--- config.mk ---
export PLATFORM = ihp-sg13g2
export DESIGN_NAME = tricolor
export DESIGN_NICKNAME = d
export VERILOG_FILES = /design/src/rtl/tricolor_pkg.sv /design/src/rtl/tricolor_cmp.sv /design/src/rtl/tricolor.sv
export SDC_FILE = /design/constraint.sdc
export NUM_CORES = 1
export LEC_CHECK = 0
export ABC_AREA = 1
export BUFFER_PORTS_ARGS = -buffer_cell sg13g2_buf_2
export CAP_MARGIN = 20
export CORE_AREA = 30 30 93 96
export CTS_BUF_LIST = sg13g2_buf_4 sg13g2_buf_8 sg13g2_buf_16
export DETAILED_ROUTE_END_ITERATION = 7
export DIE_AREA = 0 0 123 126
export PLACE_DENSITY = 0.3
export SKIP_CTS_REPAIR_TIMING = 1
export SLEW_MARGIN = 20
export SYNTH_ARGS = -nofsm -noshare
export SYNTH_HDL_FRONTEND = slang
export SYNTH_SLANG_ARGS = --single-unit
--- constraint.sdc ---
create_clock -name clk -period 0.8 [get_ports clk]
set_input_delay 0.12 -clock clk [delete_from_list [all_inputs] [get_ports clk]]
set_output_delay 0.12 -clock clk [all_outputs]
set_load 0.005 [all_outputs]
--- src/rtl/tricolor_pkg.sv ---
// Shared types for the tricolor comparator: one-hot result encoding and helpers.
package tricolor_pkg;

  typedef enum logic [2:0] {
    NONE  = 3'b000,
    BLUE  = 3'b001,
    GREEN = 3'b010,
    RED   = 3'b100
  } color_t;

  typedef struct packed {
    logic gt;
    logic eq;
    logic lt;
  } cmp_res_t;

  // Priority order only matters if the comparator ever broke one-hotness.
  function automatic color_t to_color(input cmp_res_t r);
    if (r.gt)      return RED;
    else if (r.lt) return BLUE;
    else if (r.eq) return GREEN;
    else           return NONE;
  endfunction

  // {red, green, blue}
  function automatic logic [2:0] color_bits(input color_t c);
    return {c == RED, c == GREEN, c == BLUE};
  endfunction

endpackage

--- src/rtl/tricolor_cmp.sv ---
// Combinational magnitude compare: MSB-first cascade, sign bits flipped for signed mode.
module tricolor_cmp
  import tricolor_pkg::*;
#(
  parameter int WIDTH      = 2,
  parameter bit SIGNED_CMP = 1'b0
) (
  input  logic [WIDTH-1:0] a,
  input  logic [WIDTH-1:0] b,
  output logic             gt,
  output logic             eq,
  output logic             lt
);

  logic [WIDTH-1:0] ax, bx;
  logic             g, l;

  always_comb begin
    ax = a;
    bx = b;
    // Flipping the sign bit maps two's-complement order onto unsigned order.
    if (SIGNED_CMP) begin
      ax[WIDTH-1] = ~a[WIDTH-1];
      bx[WIDTH-1] = ~b[WIDTH-1];
    end
    g = 1'b0;
    l = 1'b0;
    for (int i = WIDTH - 1; i >= 0; i--) begin
      if (!g && !l) begin
        g = ax[i] & ~bx[i];
        l = ~ax[i] & bx[i];
      end
    end
    gt = g;
    lt = l;
    eq = (a == b);
    assert ($onehot({gt, eq, lt}));
  end

endmodule

--- src/rtl/tricolor.sv ---
// Registered comparator: one-hot red (a>b) / green (a==b) / blue (a<b), 1-cycle latency.
module tricolor
  import tricolor_pkg::*;
#(
  parameter int WIDTH      = 2,
  parameter bit SIGNED_CMP = 1'b0
) (
  input  logic             clk,
  input  logic             rst,
  input  logic [WIDTH-1:0] a,
  input  logic [WIDTH-1:0] b,
  output logic             red,
  output logic             green,
  output logic             blue
);

  cmp_res_t res;
  color_t   col_d, col_q;

  tricolor_cmp #(
    .WIDTH      (WIDTH),
    .SIGNED_CMP (SIGNED_CMP)
  ) u_cmp (
    .a  (a),
    .b  (b),
    .gt (res.gt),
    .eq (res.eq),
    .lt (res.lt)
  );

  assign col_d = to_color(res);

  always_ff @(posedge clk) begin
    if (rst) col_q <= NONE;
    else     col_q <= col_d;
  end

  assign {red, green, blue} = color_bits(col_q);

  // Any edge sampled out of reset must have loaded a one-hot result.
  assert property (@(posedge clk) !rst |=> $onehot({red, green, blue}));

endmodule

After elaboration in Yosys (flattened, before gate mapping)
Index checks and enable logic that the tools add are counted.
{ "totals": {"register_bits": 3, "input_bits": 6, "out_inout_bits": 3} }
{ "op_classes": {"eq_ne": 4, "mux": 5, "bitwise_logic": 8, "n_reduce_logical": 5} }
{ "op_table": {"columns": ["operator", "n"], "rows": [
  ["$and A1 B1 Y1", 4],
  ["$mux W2", 2],
  ["$not A1 Y1", 4],
  ["$eq A3 B1 Y1 const B", 1],
  ["$eq A3 B2 Y1 const B", 1],
  ["$eq A3 B3 Y1 const B", 1],
  ["$mux W3", 1],
  ["$reduce_or A3 Y1", 1],
  ["$eq A2 B2 Y1", 1],
  ["$logic_not A1 Y1", 2],
  ["$mux W1", 2],
  ["$reduce_or A2 Y1", 1],
  ["$logic_and A1 B1 Y1", 1]
]} }

Longest topological paths before layout
Gate-level depths: netlist of the first run.
{ "depth": {"ltp_word": 7, "depth_mapped": 5, "depth_no_buf": 5} }

Modules after synthesis
From an unflattened synthesis of the first run, not the netlist that was laid out.
{ "hier_totals": {"cells_unflattened": 33, "hier_area_um2": 442.7} }
{ "by_module_without_submodules": {"columns": ["mod", "instances", "cells_each", "area_each_um2", "seq_area_each_um2"], "rows": [
  ["tricolor", 1, 18, 299.4, 147.0],
  ["tricolor_cmp", 1, 15, 143.3, 0.0]
]} }

Worst setup path before layout of the first run
No wires, ideal clock.
{ "synth_path": {"path_type": "reg2out", "start": "register col_q[2]", "end": "output port green", "arrival_ps": 312, "required_ps": 680, "slack_ps": 368, "stages_incl_launch_ff": 3, "cell_sequence": "dfrbpq_1 inv_1 and3_1"} }
{ "synth_via": {"elab_chain_cells": 1} }
{ "synth_rtl": {"columns": ["item", "line_no", "rtl"], "rows": [
  ["from (decl)", "tricolor.sv:18", "color_t col_d, col_q;"],
  ["from (signal assigned)", "tricolor.sv:35", "else col_q <= col_d;"],
  ["$eq A3 B2 Y1", "tricolor_pkg.sv:27", "return {c == RED, c == GREEN, c == BLUE};"],
  ["to (decl)", "tricolor.sv:13", "output logic green,"]
]} }
No other way between the ends.

Worst setup path after layout of the first run
{ "layout_path": {"start": "register col_q[0]", "end": "output port blue"} }
{ "layout_via": {"elab_chain_cells": 1} }
{ "layout_rtl": {"columns": ["item", "line_no", "rtl"], "rows": [
  ["$eq A3 B1 Y1", "tricolor_pkg.sv:27", null],
  ["to (decl)", "tricolor.sv:14", "output logic blue"]
]} }
No other way between the ends.

==> impl_metrics.csv, run 1 <==
group,metric,value,unit
outcome,status,"completed",
floorplanning,fp.coreArea,4010,sq um
placement,pre_cts_ws,0.2701,ns
logic_synthesis,synth_cell_type_count,13,
power_and_ir_drop,netSwitchingFraction,16.72,%
hold_path,min_from,"b[1]",
finish,ff_latch_area,147.0,sq um
floorplanning,die-area,15500,sq um
drt,wl_per_cell,19.05,um
logic_synthesis,netlist.area_leader.share,45.76,%
timing,setup_tns,0,ns
clocking,cts_buffers,3,
floorplanning,num_rows,17,
logic_synthesis,ys_warn_count,1,
worst_setup_path,crit_fanout,2,
floorplanning,tap_cells,0,
logic_synthesis,seq_area_frac_synth,45.76,%
finish,final_cell_mix,"buf_2 (8), inv_1 (5), nand2_1 (4)",
timing,period_share,86.32,%
drt,drc_errors,0,
drt,ant_nets,0,
worst_setup_path,critPathArrivalTime,0.57,ns
clocking,cts_root_buffer,"buf_4",
drt,vias_per_cell,4.237,
logic_synthesis,synth_area_leaders,"dfrbpq_1 (46%), nand2_1 (9.0%), inv_1 (6.8%)",
drt,wl_metal3,417,um
timing,final_max_slew_viol_count,0,
clocking,ctsLongestPathBuffers,2,
grt,grt_pass1_wl,1144,um
timing,worstMarginPinSlew,0.09438,ns
placement,post-dp-hpwl,640.6,um
hold_path,hold_path.class,"in -> reg",
worst_setup_path,end_kind,"primary output",
finish,final_nets,45,
logic_synthesis,synth.largest_area_cell,"dfrbpq_1",
power_and_ir_drop,p_per_area,982.2,nW/um^2
timing,timing.final.hold_violations,0,
floorplanning,die_w,123,um
grt,grt_max_degree,4,
finish,syn_to_final_growth,42.37,%
worst_setup_path,crit_start,"col_q[0]",
power_and_ir_drop,p_leak,221.6,nW
clocking,cts_tree,"built",
drt,wl_metal4,0,um
placement,gp_congestion,0.4977,
power_and_ir_drop,clock_power_share,43.0,%
drt,totalWireLength,724,um
finish,reg_top3,"col_q: 3 flops",
logic_synthesis,netlist_instances,24,
logic_synthesis,netlist_area,321.1,sq um
timing,slew_headroom,96.24,%
clocking,clk_pin_slew_worst_paths,0.03,ns
clocking,cts_num_sinks,3,
timing,fmax,1448,MHz
power_and_ir_drop,peakVddDrop,0.003293,V
drt,drt_iter0_markers,6,
timing,worst_slack,0.1095,ns
floorplanning,initial_utilization,8.009,%
grt,gr-total-overflow,0,
floorplanning,die_h,126,um
finish,final.fill_count,313,
worst_setup_path,startpoint_type,"flip-flop",
timing,drv_fanout,0,
drt,vias,161,
power_and_ir_drop,p_switching,75.10,uW
worst_setup_path,path_class,"reg -> out",
grt,grt_antenna_before_repair,0,
placement,port_buffers,8,
grt,grt_util_all_layers,0.7796,%
logic_synthesis,synth_area_per_cell,13.38,sq um
timing,setup_viol,0,
timing,rsz0062_at_grt,"false",
finish,antenna_cells,0,
drt,first_pass_iters,4,
logic_synthesis,ys_ff_latch,3,
power_and_ir_drop,comb_power_share,8.9,%
clocking,htree_num_levels,1,
timing,period_needed,0.6905,ns
flow_run,cap_violations,0,
finish,largest_reg_flops,3,
floorplanning,io_pins,9,
finish,top_register,"col_q",
grt,first_global_vias,176,
power_and_ir_drop,seqPwrFrac,48.1,%
power_and_ir_drop,internal_power,373.8,uW
finish,multi_input_area,130.6,sq um
finish,final_common_cell,"buf_2",
drt,metal2Wirelength,307,um
finish,drive_above_1_share,42.11,%
worst_setup_path,worstPathRequired,0.68,ns
[per-stage QoR]
stage | hold slack [ns] | utilization, % | std cells | cell area (sq um) | power [mW]
2_1_floorplan | 0.2265 | - | 26 | 335.7 | 0.2384
3_3_place_gp | 0.3302 | 10.18 | 34 | 408.2 | 0.2588
3_5_place_dp | 0.3262 | 10.18 | 34 | 408.2 | 0.2591
4_1_cts | 0.1656 | 11.40 | 38 | 457.2 | 0.4553
5_1_grt | 0.1754 | 11.40 | 38 | 457.2 | 0.4726
6_report | 0.1607 | 11.40 | 38 | 457.2 | 0.4491
[cell usage after synthesis (all sizes together)]
library cell and instances:
and3 1, tiehi 1, nand2 6, inv 6, nand3 1, nor2 1, nand2b 1, a21oi 1
dfrbpq 3, nor3 2, nor2b 1
[metal layers]
metal	vias up	part of all wire [%]	GRT usage [%]
Metal2	63	42	1.584
Metal4	0	0	0
Metal5	-	0	0
Metal3	0	58	1.531
Metal1	98	-	-
[cell families (layout without fill, tap and decap cells)]
family	Yosys count	count (layout)	synth area share, %
other	1	3	2.260
DFF	3	3	45.76
and+or+nand+nor	13	13	37.85
buffers and inverters	6	18	11.30
AOI/OAI and AO/OA	1	1	2.825
[path summary, 6_finish.rpt]
kind | to | slack, ns | cells past startpoint
hold / removal | col_q[0] | 0.16 | 3
setup / recovery | blue | 0.11 | 3
[power by group through the flow]
| stage | Sequential (mW) | Combinational (mW) | Clock, mW |
|---|---|---|---|
| finish | 0.216 | 0.0401 | 0.193 |
| global route | 0.217 | 0.0466 | 0.209 |
| detailed placement | 0.218 | 0.0413 | 0 |
| CTS | 0.216 | 0.0414 | 0.198 |
| floorplan | 0.217 | 0.0216 | 0 |
| global placement | 0.218 | 0.0412 | 0 |
[layout make-up]
class | instances | area share [%]
timing repair buffer | 8 | 15.87
inverter | 6 | 7.937
tie | 3 | 4.762
clock buffer | 3 | 9.524
multi-input combinational | 14 | 28.57
clock inverter | 1 | 1.190
sequential | 3 | 32.14
[critical path, stage by stage, from the launching register on]
cell and delay (ns):
dfrbpq_1 0.18, inv_1 0.04, nor3_1 0.09, buf_2 0.10
Power figures use the tool's default switching activity.
==> run 2: changes to the inputs <==
--- a/config.mk
+++ b/config.mk
@@ -5,7 +5,7 @@
 export SDC_FILE = /design/constraint.sdc
 export NUM_CORES = 1
 export LEC_CHECK = 0
-export ABC_AREA = 1
+export ABC_AREA = 0
 export BUFFER_PORTS_ARGS = -buffer_cell sg13g2_buf_2
 export CAP_MARGIN = 20
 export CORE_AREA = 30 30 93 96
==> impl_metrics.csv, run 2 <==
group,metric,value,unit
grt,grt_antenna_before_repair,0,
logic_synthesis,synth_area_leaders,"dfrbpq_1 (49%), nand2b_2 (9.7%), nand3b_1 (8.5%)",
drt,drt_iter0_markers,6,
timing,final_max_slew_viol_count,0,
clocking,cts_tree,"built",
drt,ant_nets,0,
hold_path,hold_path.class,"in -> reg",
logic_synthesis,ys_warn_count,1,
timing,setup_tns,0,ns
grt,grt_pass1_wl,1058,um
worst_setup_path,path_class,"reg -> out",
worst_setup_path,crit_slowest_cell,"dfrbpq_1",
clocking,htree_num_levels,1,
flow_run,cap_violations,0,
grt,gr-total-overflow,0,
timing,drv_fanout,0,
floorplanning,io_pins,9,
finish,final.fill_count,311,
worst_setup_path,worstPathRequired,0.68,ns
power_and_ir_drop,peakVddDrop,0.007161,V
floorplanning,initial_utilization,7.466,%
finish,largest_reg_flops,3,
placement,pre_cts_ws,0.2332,ns
placement,post-dp-hpwl,624.6,um
drt,totalWireLength,720,um
timing,setup_viol,0,
logic_synthesis,netlist.area_leader.share,49.09,%
clocking,ctsLongestPathBuffers,2,
floorplanning,die-area,15500,sq um
finish,final_area,435.5,sq um
placement,placed_cell_area,386.5,sq um
power_and_ir_drop,p_per_area,1025,nW/um^2
drt,vias_per_cell,4.625,
finish,antenna_cells,0,
grt,grt_util_all_layers,0.7667,%
timing,period_needed,0.7084,ns
clocking,cts_buffers,3,
logic_synthesis,ys_ff_latch,3,
finish,top_register,"col_q",
worst_setup_path,startpoint_type,"flip-flop",
timing,worst_slack,0.09160,ns
logic_synthesis,synthFlopType,"dfrbpq_1",
logic_synthesis,netlist_instances,18,
drt,first_pass_iters,2,
timing,slew_headroom,96.24,%
drt,vias,148,
power_and_ir_drop,p_leak,222.4,nW
floorplanning,num_rows,17,
finish,drive_above_1_share,40.63,%
timing,worstMarginPinSlew,0.09424,ns
floorplanning,die_w,123,um
floorplanning,fp.coreArea,4010,sq um
worst_setup_path,crit_fanout,2,
logic_synthesis,synth_area_per_cell,16.63,sq um
logic_synthesis,seq_area_frac_synth,49.09,%
logic_synthesis,synth.largest_area_cell,"dfrbpq_1",
worst_setup_path,max_stage_delay,0.18,ns
floorplanning,die_h,126,um
timing,timing.final.hold_violations,0,
finish,final_cell_mix,"buf_2 (8), inv_1 (3), buf_4 (3), dfrbpq_1 (3), tiehi (3)",
finish,final_common_cell,"buf_2",
worst_setup_path,critPathArrivalTime,0.59,ns
floorplanning,tap_cells,0,
logic_synthesis,synth_cell_type_count,11,
finish,final_nets,39,
timing,period_share,88.55,%
logic_synthesis,netlist_area,299.4,sq um
outcome,status,"completed",
drt,drc_errors,0,
clocking,clk_pin_slew_worst_paths,0.03,ns
grt,first_global_vias,159,
logic_synthesis,synthMostInstantiatedCell,"dfrbpq_1",
timing,rsz0062_at_grt,"false",
placement,gp_congestion,0.5076,
clocking,cts_num_sinks,3,
placement,port_buffers,8,
finish,syn_to_final_growth,45.45,%
timing,fmax,1412,MHz
drt,wl_per_cell,22.50,um
worst_setup_path,cp_cell_sequence,"inv_1 > nor3_1 > buf_2",
clocking,cts_root_buffer,"buf_4",
worst_setup_path,end_kind,"primary output",
grt,grt_max_degree,4,
finish,reg_top3,"col_q: 3 flops",
==> run 2: cell count changes in the layout (fill, tap and decap cells not counted), sizes merged <==
cell / change
nand3b: +2
inv: -4
nor2b: -1
nand2b: +1
xnor2: +1
nand2: -6
a21oi: +1
==> run 2: cell type report <==
cell class | count | area (sq um) | area share, %
clock buffers | 3 | 43.55 | 10.00
multi-input cells | 12 | 134.3 | 30.83
inverters | 2 | 10.89 | 2.500
flip-flops and latches | 3 | 147.0 | 33.75
clock inverters | 1 | 5.443 | 1.250
tie cells | 3 | 21.77 | 5.000
repair buffers | 8 | 72.58 | 16.67
==> run 2: kinds of logic (layout without fill, tap and decap cells) <==
group                  after synthesis  count (layout)  share of synthesized area [%]
flip-flops                           3               3                          49.09
AND/OR/NAND/NOR                      9               9                          33.94
AO/OA/AOI/OAI                        2               2                          6.061
other                                1               3                          2.424
buffers and inverters                2              14                          3.636
XOR/XNOR                             1               1                          4.848
==> run 2: through the flow <==
step                util, %  instances  hold WS, ns  power (mW)
floorplan                 -         20       0.1727      0.2377
global placement      9.638         28       0.2551      0.2593
detailed placement    9.638         28       0.2584      0.2593
CTS                   10.86         32      0.09667      0.4530
global route          10.86         32      0.09993      0.4674
finish                10.86         32      0.09767      0.4462
==> run 2: where the power goes <==
part | internal [mW] | total, mW | switching (mW)
clock | 0.140 | 0.189 | 0.0493
sequential | 0.214 | 0.217 | 0.00309
combinational | 0.0226 | 0.0403 | 0.0177
total | 0.376 | 0.446 | 0.0700
==> run 2: worst paths after layout <==
kind | from | to | slack, ns | cells after the start
hold / removal | rst | col_q[2] | 0.1 | 2
setup / recovery | col_q[0] | blue | 0.09 | 3
==> run 2: worst max-delay path, delay by kind of cell, from the launching register on <==
family	cells	cell delay, ns
and+or+nand+nor	1	0.11
buffers and inverters	2	0.15
DFF	1	0.18
==> run 2: routing by layer <==
layer	wire length [um]	share of wire, %	vias to the layer above	global-route usage [%]
Metal5	0	0	-	0
Metal1	-	-	87	-
Metal2	267	37	59	1.195
Metal3	452	63	2	1.778
Metal4	1	0.14	0	0
